[src/rtl/mem_arb_pkg.sv]
// Shared definitions for the memory port arbiter.
//  - arb_state_e : arbiter FSM states
//  - owner_e     : which requester owns the current access
//  - BEATS/BYTE_W: a 32-bit word is moved as 4 byte beats, big-endian
//  - addr_illegal: misaligned or out-of-range word base check
//  - word_byte   : select the byte of a word carried on a given beat
package mem_arb_pkg;

  localparam int BEATS  = 4;
  localparam int BYTE_W = 8;
  localparam int WORD_W = 32;

  typedef enum logic [1:0] {
    ST_IDLE   = 2'd0,
    ST_ACCESS = 2'd1,
    ST_RESP   = 2'd2,
    ST_ERR    = 2'd3
  } arb_state_e;

  typedef enum logic {
    OWNER_IF = 1'b0,
    OWNER_DM = 1'b1
  } owner_e;

  // A word access is legal only if aligned and all four bytes fit in the array.
  function automatic logic addr_illegal(input logic [WORD_W-1:0] addr,
                                        input int unsigned       depth);
    return (addr[1:0] != 2'b00) || (addr > (depth - 32'd4));
  endfunction

  // Big-endian: beat 0 carries bits [31:24], beat 3 carries bits [7:0].
  function automatic logic [BYTE_W-1:0] word_byte(input logic [WORD_W-1:0] w,
                                                  input logic [1:0]        beat);
    return w[BYTE_W*(BEATS-1-int'(beat)) +: BYTE_W];
  endfunction

endpackage

[src/rtl/mem_beat_seq.sv]
// Byte beat sequencer for one granted word access.
// Ports:
//  clk, rst_n   : clock, async active-low reset
//  start        : 1-cycle pulse at grant; clears beat counter and read word
//  active       : high while the arbiter is in ACCESS
//  we           : 1 = store, 0 = load (latched by the arbiter)
//  base         : word base byte address (latched by the arbiter)
//  wdata        : store word (latched by the arbiter)
//  mem_rbyte    : combinational read byte from the array
//  mem_addr/mem_we/mem_wbyte : array pins, all zero when not active
//  rdata        : assembled load word
//  last_beat    : high during the final beat
module mem_beat_seq
  import mem_arb_pkg::*;
#(
  parameter int MADDR_W = 10
) (
  input  logic               clk,
  input  logic               rst_n,
  input  logic               start,
  input  logic               active,
  input  logic               we,
  input  logic [MADDR_W-1:0] base,
  input  logic [31:0]        wdata,
  input  logic [7:0]         mem_rbyte,
  output logic [MADDR_W-1:0] mem_addr,
  output logic               mem_we,
  output logic [7:0]         mem_wbyte,
  output logic [31:0]        rdata,
  output logic               last_beat
);

  logic [1:0]  beat_q, beat_d;
  logic [31:0] rdata_q, rdata_d;

  always_comb begin
    beat_d    = beat_q;
    rdata_d   = rdata_q;
    mem_addr  = '0;
    mem_we    = 1'b0;
    mem_wbyte = '0;
    last_beat = 1'b0;
    if (start) begin
      beat_d  = 2'd0;
      rdata_d = '0;
    end else if (active) begin
      // The adder wraps modulo 2**MADDR_W; the arbiter's range check
      // guarantees a real wrap never happens.
      mem_addr  = base + MADDR_W'(beat_q);
      mem_we    = we;
      mem_wbyte = we ? word_byte(wdata, beat_q) : 8'h00;
      if (!we) begin
        rdata_d[BYTE_W*(BEATS-1-int'(beat_q)) +: BYTE_W] = mem_rbyte;
      end
      beat_d    = beat_q + 2'd1;
      last_beat = (beat_q == 2'(BEATS-1));
    end
  end

  always_ff @(posedge clk or negedge rst_n) begin
    if (!rst_n) begin
      beat_q  <= 2'd0;
      rdata_q <= '0;
    end else begin
      beat_q  <= beat_d;
      rdata_q <= rdata_d;
    end
  end

  assign rdata = rdata_q;

endmodule

[src/rtl/mem_port_arbiter.sv]
// Arbitrates the single byte-wide data memory between instruction fetch (IF)
// and load/store (DM). Each granted word becomes 4 big-endian byte beats.
// Ports:
//  clk, rst_n                      : clock, async active-low reset
//  if_req/if_addr                  : IF read request (level, held until if_done)
//  if_done/if_rdata/if_err         : IF response, 1-cycle pulse
//  dm_req/dm_we/dm_addr/dm_wdata   : DM request (level, held until dm_done)
//  dm_done/dm_rdata/dm_err         : DM response, 1-cycle pulse
//  mem_addr/mem_we/mem_wbyte       : array pins (array writes on same posedge)
//  mem_rbyte                       : combinational array read byte
//  busy                            : high whenever not IDLE
//  dbg_state                       : current FSM state encoding
// Handshake: a requester raises req and holds it with stable inputs until it
// sees its done pulse, and drops req in that same done cycle. Inputs are
// latched at grant, so later changes are ignored until done.
module mem_port_arbiter
  import mem_arb_pkg::*;
#(
  parameter int MEM_DEPTH  = 1024,
  parameter int MADDR_W    = 10,
  parameter int STARVE_MAX = 3
) (
  input  logic               clk,
  input  logic               rst_n,
  input  logic               if_req,
  input  logic [31:0]        if_addr,
  output logic               if_done,
  output logic [31:0]        if_rdata,
  output logic               if_err,
  input  logic               dm_req,
  input  logic               dm_we,
  input  logic [31:0]        dm_addr,
  input  logic [31:0]        dm_wdata,
  output logic               dm_done,
  output logic [31:0]        dm_rdata,
  output logic               dm_err,
  output logic [MADDR_W-1:0] mem_addr,
  output logic               mem_we,
  output logic [7:0]         mem_wbyte,
  input  logic [7:0]         mem_rbyte,
  output logic               busy,
  output logic [1:0]         dbg_state
);

  localparam int SW = (STARVE_MAX < 2) ? 1 : $clog2(STARVE_MAX + 1);

  arb_state_e         state_q, state_d;
  owner_e             owner_q, owner_d;
  logic [MADDR_W-1:0] base_q, base_d;
  logic               we_q, we_d;
  logic [31:0]        wdata_q, wdata_d;
  logic [SW-1:0]      starve_q, starve_d;

  logic               seq_start;
  logic               pick_if;
  logic [31:0]        sel_addr;
  logic               last_beat;
  logic [31:0]        seq_rdata;

  always_comb begin
    state_d   = state_q;
    owner_d   = owner_q;
    base_d    = base_q;
    we_d      = we_q;
    wdata_d   = wdata_q;
    starve_d  = starve_q;
    seq_start = 1'b0;
    pick_if   = 1'b0;
    sel_addr  = '0;
    case (state_q)
      ST_IDLE: begin
        // No IF waiting means nobody is being starved.
        if (!if_req) starve_d = '0;
        if (if_req || dm_req) begin
          // DM normally wins a tie; IF is forced once it has lost
          // STARVE_MAX consecutive ties.
          pick_if  = if_req && (!dm_req || (starve_q == SW'(STARVE_MAX)));
          sel_addr = pick_if ? if_addr : dm_addr;
          owner_d  = pick_if ? OWNER_IF : OWNER_DM;
          we_d     = pick_if ? 1'b0 : dm_we;
          wdata_d  = pick_if ? 32'h0 : dm_wdata;
          base_d   = sel_addr[MADDR_W-1:0];
          if (pick_if) begin
            starve_d = '0;
          end else if (if_req && (starve_q != SW'(STARVE_MAX))) begin
            starve_d = starve_q + SW'(1);
          end
          seq_start = 1'b1;
          state_d   = addr_illegal(sel_addr, MEM_DEPTH) ? ST_ERR : ST_ACCESS;
        end
      end
      ST_ACCESS: begin
        if (last_beat) state_d = ST_RESP;
      end
      ST_RESP:   state_d = ST_IDLE;
      ST_ERR:    state_d = ST_IDLE;
      default:   state_d = ST_IDLE;
    endcase
  end

  always_ff @(posedge clk or negedge rst_n) begin
    if (!rst_n) begin
      state_q  <= ST_IDLE;
      owner_q  <= OWNER_IF;
      base_q   <= '0;
      we_q     <= 1'b0;
      wdata_q  <= '0;
      starve_q <= '0;
    end else begin
      state_q  <= state_d;
      owner_q  <= owner_d;
      base_q   <= base_d;
      we_q     <= we_d;
      wdata_q  <= wdata_d;
      starve_q <= starve_d;
    end
  end

  mem_beat_seq #(
    .MADDR_W (MADDR_W)
  ) u_beat_seq (
    .clk       (clk),
    .rst_n     (rst_n),
    .start     (seq_start),
    .active    (state_q == ST_ACCESS),
    .we        (we_q),
    .base      (base_q),
    .wdata     (wdata_q),
    .mem_rbyte (mem_rbyte),
    .mem_addr  (mem_addr),
    .mem_we    (mem_we),
    .mem_wbyte (mem_wbyte),
    .rdata     (seq_rdata),
    .last_beat (last_beat)
  );

  // Responses are decoded from state so they drop together with an async reset.
  // The read word is cleared at grant and never written by stores, so stores
  // return 0.
  always_comb begin
    busy      = (state_q != ST_IDLE);
    dbg_state = state_q;
    if_done   = ((state_q == ST_RESP) || (state_q == ST_ERR)) && (owner_q == OWNER_IF);
    dm_done   = ((state_q == ST_RESP) || (state_q == ST_ERR)) && (owner_q == OWNER_DM);
    if_err    = (state_q == ST_ERR) && (owner_q == OWNER_IF);
    dm_err    = (state_q == ST_ERR) && (owner_q == OWNER_DM);
    if_rdata  = ((state_q == ST_RESP) && (owner_q == OWNER_IF)) ? seq_rdata : 32'h0;
    dm_rdata  = ((state_q == ST_RESP) && (owner_q == OWNER_DM)) ? seq_rdata : 32'h0;
  end

endmodule

[config.mk]
export PLATFORM = asap7
export DESIGN_NAME = mem_port_arbiter
export DESIGN_NICKNAME = d
export VERILOG_FILES = /design/src/rtl/mem_arb_pkg.sv /design/src/rtl/mem_beat_seq.sv /design/src/rtl/mem_port_arbiter.sv
export SDC_FILE = /design/constraint.sdc
export NUM_CORES = 1
export LEC_CHECK = 0
export ABC_AREA = 1
export BUFFER_PORTS_ARGS = -buffer_cell BUFx2_ASAP7_75t_R
export CAP_MARGIN = 10
export CORE_MARGIN = 2.5
export CORE_UTILIZATION = 55
export CORNER = TC
export DETAILED_ROUTE_END_ITERATION = 6
export PLACE_DENSITY = 0.86
export SETUP_SLACK_MARGIN = 2.0
export SKIP_CTS_REPAIR_TIMING = 1
export SYNTH_ARGS = -nofsm -noshare
export SYNTH_HDL_FRONTEND = slang
export SYNTH_SLANG_ARGS = --single-unit
[constraint.sdc]
# times in ps, capacitances in fF
create_clock -name clk -period 500 [get_ports clk]
set_clock_uncertainty 5 [all_clocks]
set_input_delay 75 -clock clk [delete_from_list [all_inputs] [get_ports clk]]
set_output_delay 75 -clock clk [all_outputs]
set_load 3 [all_outputs]
==> impl_metrics.csv, run 1 <==
group,metric,value,unit
status,outcome,"completed",
cells_and_area,layout-drive-gt1-share,38.8,%
setup_path,cp_slowest_cell,"DFFASRHQNx1",
sta,clock.fmax,2200,MHz
cells_and_area,diodes,0,
drt,drt-wirelength-per-cell,2.25,µm
floorplanning,std_cell_rows,41,
sta,finalSetupTns,0,ps
setup_path,cp.arrival,375,ps
setup_path,critPathTopFamily,"simple AND/OR/NAND/NOR gates",
power_and_ir_drop,power_density,10400,mW/mm²
setup_path,crit_fanout,6,
synthesis,synthXorXnorAreaFrac,0,%
synthesis,synth_cell_types,30,
cells_and_area,post-route-util,73.3,%
sta,fin_crit_sh,90.9,%
drt,remaining_drc_errors,0,
grt,grt_use_total,8.80,%
placement,numPortBuffers,198,
floorplanning,coreArea,127,µm²
cells_and_area,layout_commonest_cell,"BUFx2",
clock_tree,cts_sinks,82,
clock_tree,cts_tree,"built",
synthesis,synth_comb_area_leader,"compound AO/OA/AOI/OAI gates",
sta,rsz0062_at_grt,"no",
cells_and_area,final_nets,914,
setup_path,crit_buf_inv,2,
grt,grt_pass1_wl,2990,µm
synthesis,async_flop_share,100,%
grt,grt_pass1_vias,5559,
synthesis,synth_fa_ha_area_share,0.280,%
placement,dpl_cell_area,91.2,µm²
clock_tree,cts_root_buffer,"BUFx4",
floorplanning,start_util,57.6,%
floorplanning,io_pins,199,
clock_tree,clk_pin_slew,25,ps
floorplanning,die_w,16.5,µm
synthesis,synthSimpleGateAreaFrac,21.6,%
hold_path,hold_class,"primary input to flip-flop",
setup_path,critPathLaunchType,"flip-flop",
floorplanning,die_h,16.5,µm
cells_and_area,syn_to_final_growth,27.2,%
setup_path,crit_type,"flip-flop to output port",
cells_and_area,final_cell_mix,"BUFx2, INVx1, DFFASRHQNx1, TIEHIx1, NOR2x1",
drt,vias,5812,
sta,setup_violations,0,
drt,dr.pass1.iters,3,
synthesis,synth_seq_cells,82,
drt,vias_per_cell,6.52,
setup_path,crit_required,420,ps
grt,grt_max_degree,52,
synthesis,ys_seq_area_share,42.6,%
placement,routabilityCongestion,0.575,
power_and_ir_drop,ir_drop,3.42,mV
drt,ant_nets,0,
synthesis,synth_cells,536,
clock_tree,clkLatencyLatePin,63,ps
clock_tree,htree_levels,3,
synthesis,syn_area,73.0,µm²
setup_path,end_kind,"output port",
cells_and_area,stdcell_area,92.9,µm²
synthesis,synth_compound_area_share,23.7,%
power_and_ir_drop,power_leakage,65.0,nW
clock_tree,cts_made_buffers,9,
drt,totalWireLength,2010,µm
run,maxCapViolations,0,
grt,grt-ovfl-total,0,
floorplanning,dieArea,273,µm²
synthesis,synthFlopType,"DFFASRHQNx1",
setup_path,critPathMaxStageDelay,81,ps
drt,drtIter0Drc,122,
sta,tightest_slew,233,ps
sta,slew_headroom,27.1,%
sta,min_period,455,ps
placement,place.detailed.hpwl,1690,µm
setup_path,path_cells,"OR2x2 -> FAx1 -> AND3x1 -> NAND2x1 -> INVx1 -> NAND3x1 -> AOI21x1 -> BUFx2",
synthesis,avgSynthCellArea,0.136,µm²
synthesis,yosysWarnings,1,
clock_tree,cts.path.max_buffers,2,
sta,hold_viol_final,0,
sta,drv_slew,0,
[power breakdown]
part	switching, W	total [W]	internal [W]	leakage (nW)
clock network	0.0000654	0.000116	0.0000510	1.95
registers	0.0000599	0.000340	0.000281	13.1
logic	0.000323	0.000513	0.000190	50.0
total	0.000449	0.000970	0.000521	65.0
[final timing paths]
path / start / endpoint / slack, ps / cells past startpoint
worst max-delay path: u_beat_seq.beat_q[0]$_DFFE_PN0P_ / mem_addr[8] / 45 / 8
worst min-delay path: dm_wdata[21] / wdata_q[21]$_DFFE_PN0P_ / 19 / 3
worst max register to register: dbg_state[1]$_DFFE_PN0P_ / u_beat_seq.rdata[30]$_DFFE_PN0P_ / 142 / 5
worst min register to register: starve_q[1]$_DFFE_PN0P_ / starve_q[1]$_DFFE_PN0P_ / 55 / 1
max in group asynchronous: rst_n / u_beat_seq.rdata[17]$_DFFE_PN0P_ / 322 / 2
min in group asynchronous: rst_n / wdata_q[28]$_DFFE_PN0P_ / 46 / 1
[layer usage]
layer  wire length (µm)  GRT usage [%]  up-vias  share of wire [%]
M7                    0              0        -                  0
M6                    0              0        0                  0
M5                  167           4.49        0                8.3
M4                  390           7.20       99                 19
M3                  848           15.8      481                 42
M2                  598           16.4     3044                 30
M1                    -              -     2188                  -
[Yosys cell counts (4+ instances only)]
cell type     n  area (µm²)
DFFASRHQNx1  82        31.1
OAI21x1      12        1.40
AND3x1       45        3.94
OA21x2       11        1.12
INVx1        87        3.81
NOR2x2        4       0.583
BUFx2        15        1.09
BUFx3         4       0.350
AO22x1       16        2.10
BUFx6f        7        1.02
AO21x1        6       0.525
OAI22x1       9        1.31
NAND2x1      26        2.27
NOR2x1       81        7.09
AOI21x1       8       0.933
INVx2        29        1.69
AND2x2       12        1.05
AOI22x1      36        5.25
AO22x2       32        4.67
[logic make-up (layout without fill, tap and decap cells)]
kind of cell,after synthesis,count (layout)
AO/OA/AOI/OAI,130,130
adder cells (fa/ha/maj),1,1
flip-flops,82,82
other,1,82
AND/OR/NAND/NOR,175,175
buffers and inverters,147,339
[area by class of cell]
| cell class | count | area [µm²] |
|---|---|---|
| clock buffers | 12 | 1.34 |
| clock inverters | 4 | 0.306 |
| fillers | 681 | 33.9 |
| inverters | 118 | 5.66 |
| multi-input cells | 306 | 33.3 |
| flip-flops and latches | 82 | 31.1 |
| well taps | 82 | 2.39 |
| tie cells | 82 | 3.59 |
| repair buffers | 205 | 15.2 |
[metrics by stage]
stage	power, W	std cells	hold slack, ps	setup WS [ps]
3_5_place_dp	0.000856	875	55.2	118
4_1_cts	0.000969	891	18.1	45.6
5_1_grt	0.00101	891	14.0	31.4
2_1_floorplan	0.000778	617	48.8	153
3_3_place_gp	0.000843	875	54.1	127
6_report	0.000970	891	19.1	45.5
[state kept, by name, summed over array words and instances (netlist names)]
name	flops
u_beat_seq.rdata	32
starve_q	2
u_beat_seq.beat_q	2
owner_q	1
wdata_q	32
we_q	1
base_q	10
dbg_state	2
[worst register-to-register path: stages (launching register included)]
cell and delay, ps:
DFFASRHQNx1 95, NAND2x2 32, AO21x2 59, INVx3 70
NOR2x1 49, AO22x2 32
(Power assumes the default switching activity.)
==> run 2: changes to the inputs <==
--- a/config.mk
+++ b/config.mk
@@ -5,14 +5,13 @@
 export SDC_FILE = /design/constraint.sdc
 export NUM_CORES = 1
 export LEC_CHECK = 0
-export ABC_AREA = 1
 export BUFFER_PORTS_ARGS = -buffer_cell BUFx2_ASAP7_75t_R
 export CAP_MARGIN = 10
 export CORE_MARGIN = 2.5
 export CORE_UTILIZATION = 55
 export CORNER = TC
 export DETAILED_ROUTE_END_ITERATION = 6
-export PLACE_DENSITY = 0.86
+export PLACE_DENSITY = 0.87
 export SETUP_SLACK_MARGIN = 2.0
 export SKIP_CTS_REPAIR_TIMING = 1
 export SYNTH_ARGS = -nofsm -noshare
==> run 2 against run 1 <==
  * Combinational power is essentially flat
  * Critical endpoint is now mem_addr[9]
  * First-iteration DRC count grew 13%
  * Sequential share of layout area up 1.3 points
==> impl_metrics.csv, run 2 <==
group,metric,value,unit
status,outcome,"completed",
synthesis,synth_cell_types,24,
clock_tree,htree_levels,3,
floorplanning,io_pins,199,
cells_and_area,layout_commonest_cell,"BUFx2",
cells_and_area,post-route-util,71.8,%
drt,ant_nets,0,
drt,dr.pass1.iters,4,
grt,grt_use_total,8.62,%
synthesis,async_flop_share,100,%
setup_path,critPathMaxStageDelay,67,ps
clock_tree,cts_root_buffer,"BUFx4",
placement,routabilityCongestion,0.554,
floorplanning,die_h,16.3,µm
drt,vias,5817,
floorplanning,std_cell_rows,41,
hold_path,hold_class,"primary input to asynchronous set/reset pin",
placement,placedCellCount,847,
clock_tree,cts_tree,"built",
setup_path,end_kind,"output port",
synthesis,synth_most_common_cell,"DFFASRHQNx1",
cells_and_area,final_cell_mix,"BUFx2, DFFASRHQNx1, TIEHIx1",
cells_and_area,layout-drive-gt1-share,38.9,%
setup_path,path_cells,"OR2x2 -> FAx1 -> INVx1 -> OR5x1 -> OR4x1 -> XOR2x2 -> AND2x2 -> BUFx2",
setup_path,cp_num_cells,8,
sta,hold_viol_final,0,
setup_path,r2r_start,"dbg_state[1]$_DFFE_PN0P_",
synthesis,synth_fa_ha_area_share,0.290,%
synthesis,synth_top_area_share,44.1,%
sta,fin_crit_sh,94.8,%
power_and_ir_drop,ir_drop,5.42,mV
clock_tree,clk_pin_slew,24,ps
cells_and_area,final_cells,863,
drt,wl_m2,607,µm
synthesis,synth_seq_cells,82,
setup_path,cp_slowest_cell,"DFFASRHQNx1",
cells_and_area,diodes,0,
clock_tree,cts_sinks,82,
placement,numPortBuffers,198,
drt,vias_per_cell,6.74,
cells_and_area,nFillCells,642,
clock_tree,clkLatencyLatePin,63,ps
synthesis,avgSynthCellArea,0.135,µm²
setup_path,critPathTopFamily,"simple AND/OR/NAND/NOR gates",
cells_and_area,final_nets,888,
synthesis,synth.area.top_cells,"DFFASRHQNx1, OA211x2, NAND2x1",
setup_path,critPathLaunchType,"flip-flop",
synthesis,ys_seq_area_share,44.1,%
cells_and_area,syn_to_final_growth,26.8,%
setup_path,crit_type,"flip-flop to output port",
synthesis,synth_compound_area_share,18.1,%
setup_path,crit_buf_inv,2,
setup_path,crit_required,420,ps
placement,place.detailed.hpwl,1570,µm
drt,drtIter0Drc,138,
sta,tightest_slew,256,ps
power_and_ir_drop,power_leakage,63.4,nW
synthesis,synth_comb_area_leader,"simple AND/OR/NAND/NOR gates",
drt,drt-wirelength-per-cell,2.24,µm
setup_path,r2r_cells,4,
synthesis,synthXorXnorAreaFrac,0.456,%
floorplanning,die_w,16.3,µm
floorplanning,start_util,56.6,%
synthesis,syn_area,70.4,µm²
sta,clock.fmax,2110,MHz
drt,totalWireLength,1930,µm
synthesis,synthFlopType,"DFFASRHQNx1",
synthesis,yosys.area.top_type,"DFFASRHQNx1",
run,maxCapViolations,0,
drt,remaining_drc_errors,0,
sta,finalSetupTns,0,ps
drt,dr_wl_m3,788,µm
synthesis,synthTopCellsByCount,"DFFASRHQNx1, NAND2x1, NOR2x1",
floorplanning,coreArea,124,µm²
sta,setup_violations,0,
synthesis,synth_cells,520,
placement,place_ws,86.3,ps
grt,grt_pass1_wl,2940,µm
floorplanning,dieArea,266,µm²
sta,slew_headroom,19.9,%
power_and_ir_drop,power_density,11500,mW/mm²
setup_path,crit_fanout,5,
synthesis,synthSimpleGateAreaFrac,28.1,%
sta,rsz0062_at_grt,"no",
synthesis,yosysWarnings,1,
sta,layout_setup_ws,26.0,ps
drt,wl_m4,416,µm
grt,grt_max_degree,47,
sta,drv_slew,0,
clock_tree,cts.path.max_buffers,2,
grt,grt_pass1_vias,5471,
grt,grt-ovfl-total,0,
sta,min_period,474,ps
setup_path,crit_start,"base_q[0]$_DFFE_PN0P_",
clock_tree,cts_made_buffers,9,
sta,hold_slack,34.3,ps
setup_path,cp.arrival,394,ps
==> run 2: cell count changes in the layout (fill, tap and decap cells not counted), moves of 9 or more <==
cell,previous run,this run
OA211x2,0,58
INVx1,87,51
NOR2x1,81,66
OAI22x1,9,0
NAND2x1,26,72
AO22x2,32,0
OAI21x1,12,3
AO22x1,16,0
AO21x1,5,36
INVx2,29,0
AOI22x1,36,0
OR4x1,0,9
==> run 2: power breakdown <==
group | leakage, nW | internal, W | switching [W]
sequential | 13.4 | 0.000303 | 0.0000908
clock | 1.91 | 0.0000528 | 0.0000618
combinational | 48.2 | 0.000243 | 0.000273
==> run 2: final cells by class <==
cell class | instances | area [µm²] | share of cell area, %
multi-input cells | 345 | 33.1 | 37.1
clock buffers | 13 | 1.44 | 1.62
repair buffers | 206 | 15.3 | 17.1
inverters | 52 | 2.33 | 2.61
well taps | 82 | 2.39 | 2.68
tie cells | 82 | 3.59 | 4.02
flip-flops and latches | 82 | 31.1 | 34.8
clock inverters | 1 | 0.117 | 0.131
==> run 2: cells by family after synthesis <==
logic type	count (synthesis)
AOI/OAI and AO/OA	120
xor gates and xnor gates	2
adders and majority gates	1
buffers and inverters	92
DFF	82
other	1
and+or+nand+nor	222
==> run 2: through the flow <==
stage,instance area [µm²],power (W)
floorplan,73.9,0.000832
finish,89.3,0.00102
detailed placement,87.6,0.000910
CTS,89.1,0.00102
global route,89.3,0.00106
global placement,87.6,0.000899
==> run 2: worst paths after layout <==
| path | endpoint | slack, ps |
|---|---|---|
| worst min register to register | base_q[9]$_DFFE_PN0P_ | 57 |
| max in group asynchronous | wdata_q[4]$_DFFE_PN0P_ | 343 |
| worst max register to register | u_beat_seq.rdata[10]$_DFFE_PN0P_ | 127 |
| min in group clk | wdata_q[11]$_DFFE_PN0P_ | 36 |
| worst min-delay path | u_beat_seq.rdata[11]$_DFFE_PN0P_ | 34 |
| worst max-delay path | mem_addr[9] | 26 |
==> run 2: routing by layer <==
layer	vias up	track usage (%)
M1	2176	-
M2	3024	17.4
M3	523	14.7
M4	90	7.31
M5	4	3.68
M6	0	0
M7	-	0
==> run 2: worst reg2reg max path, delay by kind of cell (launching register included) <==
family	cells	stage delay, ps
buffers and inverters	1	76
flip-flops	1	100
AND/OR/NAND/NOR	1	42
AO/OA/AOI/OAI	2	143
==> run 3: changes to the inputs <==
--- a/config.mk
+++ b/config.mk
@@ -7,6 +7,7 @@
 export LEC_CHECK = 0
 export BUFFER_PORTS_ARGS = -buffer_cell BUFx2_ASAP7_75t_R
 export CAP_MARGIN = 10
+export CORE_ASPECT_RATIO = 0.6
 export CORE_MARGIN = 2.5
 export CORE_UTILIZATION = 55
 export CORNER = TC
==> run 3 against run 2 <==
  * Register-to-register slack better by 22 ps
  * Critical path depth stayed put
  * Routed wire length is 7.2% higher
  * Design area is 0.77% lower
  * Non-clock buffer count stayed put
  * Sequential power hardly changed
  * Via count is 2.9% higher
  * Largest power group unchanged
==> impl_metrics.csv, run 3 (synthesis results as in run 2) <==
group,metric,value,unit
placement,numPortBuffers,198,
run,maxCapViolations,0,
grt,grt_pass1_wl,3060,µm
drt,drtIter0Drc,129,
clock_tree,cts_tree,"built",
drt,vias,5983,
power_and_ir_drop,power_density,11600,mW/mm²
sta,min_period,484,ps
grt,grt_use_total,8.91,%
clock_tree,cts_root_buffer,"BUFx4",
cells_and_area,diodes,0,
power_and_ir_drop,ir_drop,3.71,mV
floorplanning,io_pins,199,
clock_tree,cts.path.max_buffers,2,
floorplanning,die_w,19.6,µm
grt,grt_pass1_vias,5404,
grt,grt_max_degree,47,
cells_and_area,syn_to_final_growth,25.8,%
sta,layout_setup_ws,15.6,ps
setup_path,r2r_slack,149,ps
hold_path,hold_class,"primary input to flip-flop",
floorplanning,coreArea,122,µm²
placement,routabilityCongestion,0.611,
cells_and_area,final_nets,888,
floorplanning,start_util,57.9,%
setup_path,path_cells,"OR2x2 -> FAx1 -> INVx1 -> OR5x1 -> OR4x1 -> XOR2x2 -> AND2x2 -> BUFx2",
setup_path,crit_required,420,ps
cells_and_area,layout-drive-gt1-share,38.9,%
cells_and_area,stdcell_area,88.6,µm²
placement,place_ws,85.1,ps
sta,setup_violations,0,
placement,dpl_cell_area,87.0,µm²
sta,tightest_slew,252,ps
sta,fin_crit_sh,96.9,%
sta,slew_headroom,21.3,%
setup_path,critPathLaunchType,"flip-flop",
setup_path,critPathTopFamily,"simple AND/OR/NAND/NOR gates",
drt,drt-wirelength-per-cell,2.46,µm
sta,hold_viol_final,0,
setup_path,crit_type,"flip-flop to output port",
clock_tree,htree_levels,3,
status,outcome,"completed",
drt,vias_per_cell,7.10,
setup_path,crit_buf_inv,2,
sta,drv_slew,0,
drt,ant_nets,0,
cells_and_area,layout_commonest_cell,"BUFx2",
drt,totalWireLength,2070,µm
setup_path,end_kind,"output port",
sta,rsz0062_at_grt,"no",
power_and_ir_drop,totalPowerFinal,0.00103,W
sta,hold_slack,34.3,ps
setup_path,crit_fanout,5,
placement,place.detailed.hpwl,1670,µm
cells_and_area,nFillCells,636,
power_and_ir_drop,power_leakage,63.3,nW
setup_path,cp.arrival,404,ps
sta,clock.fmax,2060,MHz
drt,remaining_drc_errors,0,
floorplanning,die_h,13.8,µm
clock_tree,cts_sinks,82,
floorplanning,std_cell_rows,31,
sta,finalSetupTns,0,ps
grt,grt-ovfl-total,0,
floorplanning,dieArea,270,µm²
setup_path,cp_slowest_cell,"DFFASRHQNx1",
setup_path,critPathMaxStageDelay,70,ps
clock_tree,cts_made_buffers,9,
clock_tree,clkLatencyLatePin,64,ps
cells_and_area,final_cell_mix,"BUFx2, DFFASRHQNx1, TIEHIx1",
drt,dr.pass1.iters,4,
clock_tree,clk_pin_slew,24,ps
[run 3: cell count changes in the layout (fill, tap and decap cells not counted)]
cell | previous run | this run
INVx3 | 0 | 2
INVx6 | 1 | 0
BUFx3 | 6 | 7
BUFx6f | 2 | 1
BUFx2 | 200 | 199
[run 3: path summary, 6_finish.rpt]
check                                         startpoint                              end  cells past startpoint
worst max-delay path               base_q[0]$_DFFE_PN0P_                      mem_addr[9]                      8
max in group asynchronous                          rst_n           wdata_q[6]$_DFFE_PN0P_                      2
min in group asynchronous                          rst_n          wdata_q[20]$_DFFE_PN0P_                      1
worst min-delay path                        dm_wdata[13]          wdata_q[13]$_DFFE_PN0P_                      3
worst min register to register     base_q[9]$_DFFE_PN0P_            base_q[9]$_DFFE_PN0P_                      1
worst max register to register  dbg_state[1]$_DFFE_PN0P_  u_beat_seq.rdata[8]$_DFFE_PN0P_                      4
[run 3: through the flow]
stage          util (%)  cells
2_1_floorplan         -    601
3_3_place_gp       71.6    828
3_5_place_dp       71.6    828
4_1_cts            72.8    842
5_1_grt            72.9    843
6_report           72.9    843
[run 3: final cells by class]
cell class / count / area (µm²) / area share, %
Timing Repair Buffer: 206 / 15.2 / 17.1
Clock inverter: 2 / 0.146 / 0.165
Tie cell: 82 / 3.59 / 4.05
Sequential cell: 82 / 31.1 / 35.1
Clock buffer: 12 / 1.37 / 1.55
Inverter: 52 / 2.33 / 2.63
Tap cell: 62 / 1.81 / 2.04
Multi-Input combinational cell: 345 / 33.1 / 37.3
[run 3: power breakdown]
| part | internal [W] | switching [W] |
|---|---|---|
| Combinational | 0.000241 | 0.000282 |
| Clock | 0.0000510 | 0.0000643 |
| Sequential | 0.000303 | 0.0000903 |
[run 3: routing by layer]
layer / routed length [µm] / global-route usage, % / share of wire, % / vias to the layer above
M7: 0 / 0 / 0 / -
M6: 0 / 0 / 0 / 0
M5: 127 / 3.32 / 6.1 / 4
M4: 395 / 7.05 / 19 / 145
M3: 887 / 15.9 / 43 / 569
M2: 662 / 17.9 / 32 / 3089
M1: - / - / - / 2176
[run 3: worst reg2reg max path: stages, from the launching register on]
cell,delay (ps)
DFFASRHQNx1,99
AND2x2,42
OAI21x1,59
BUFx3,68
OA211x2,70
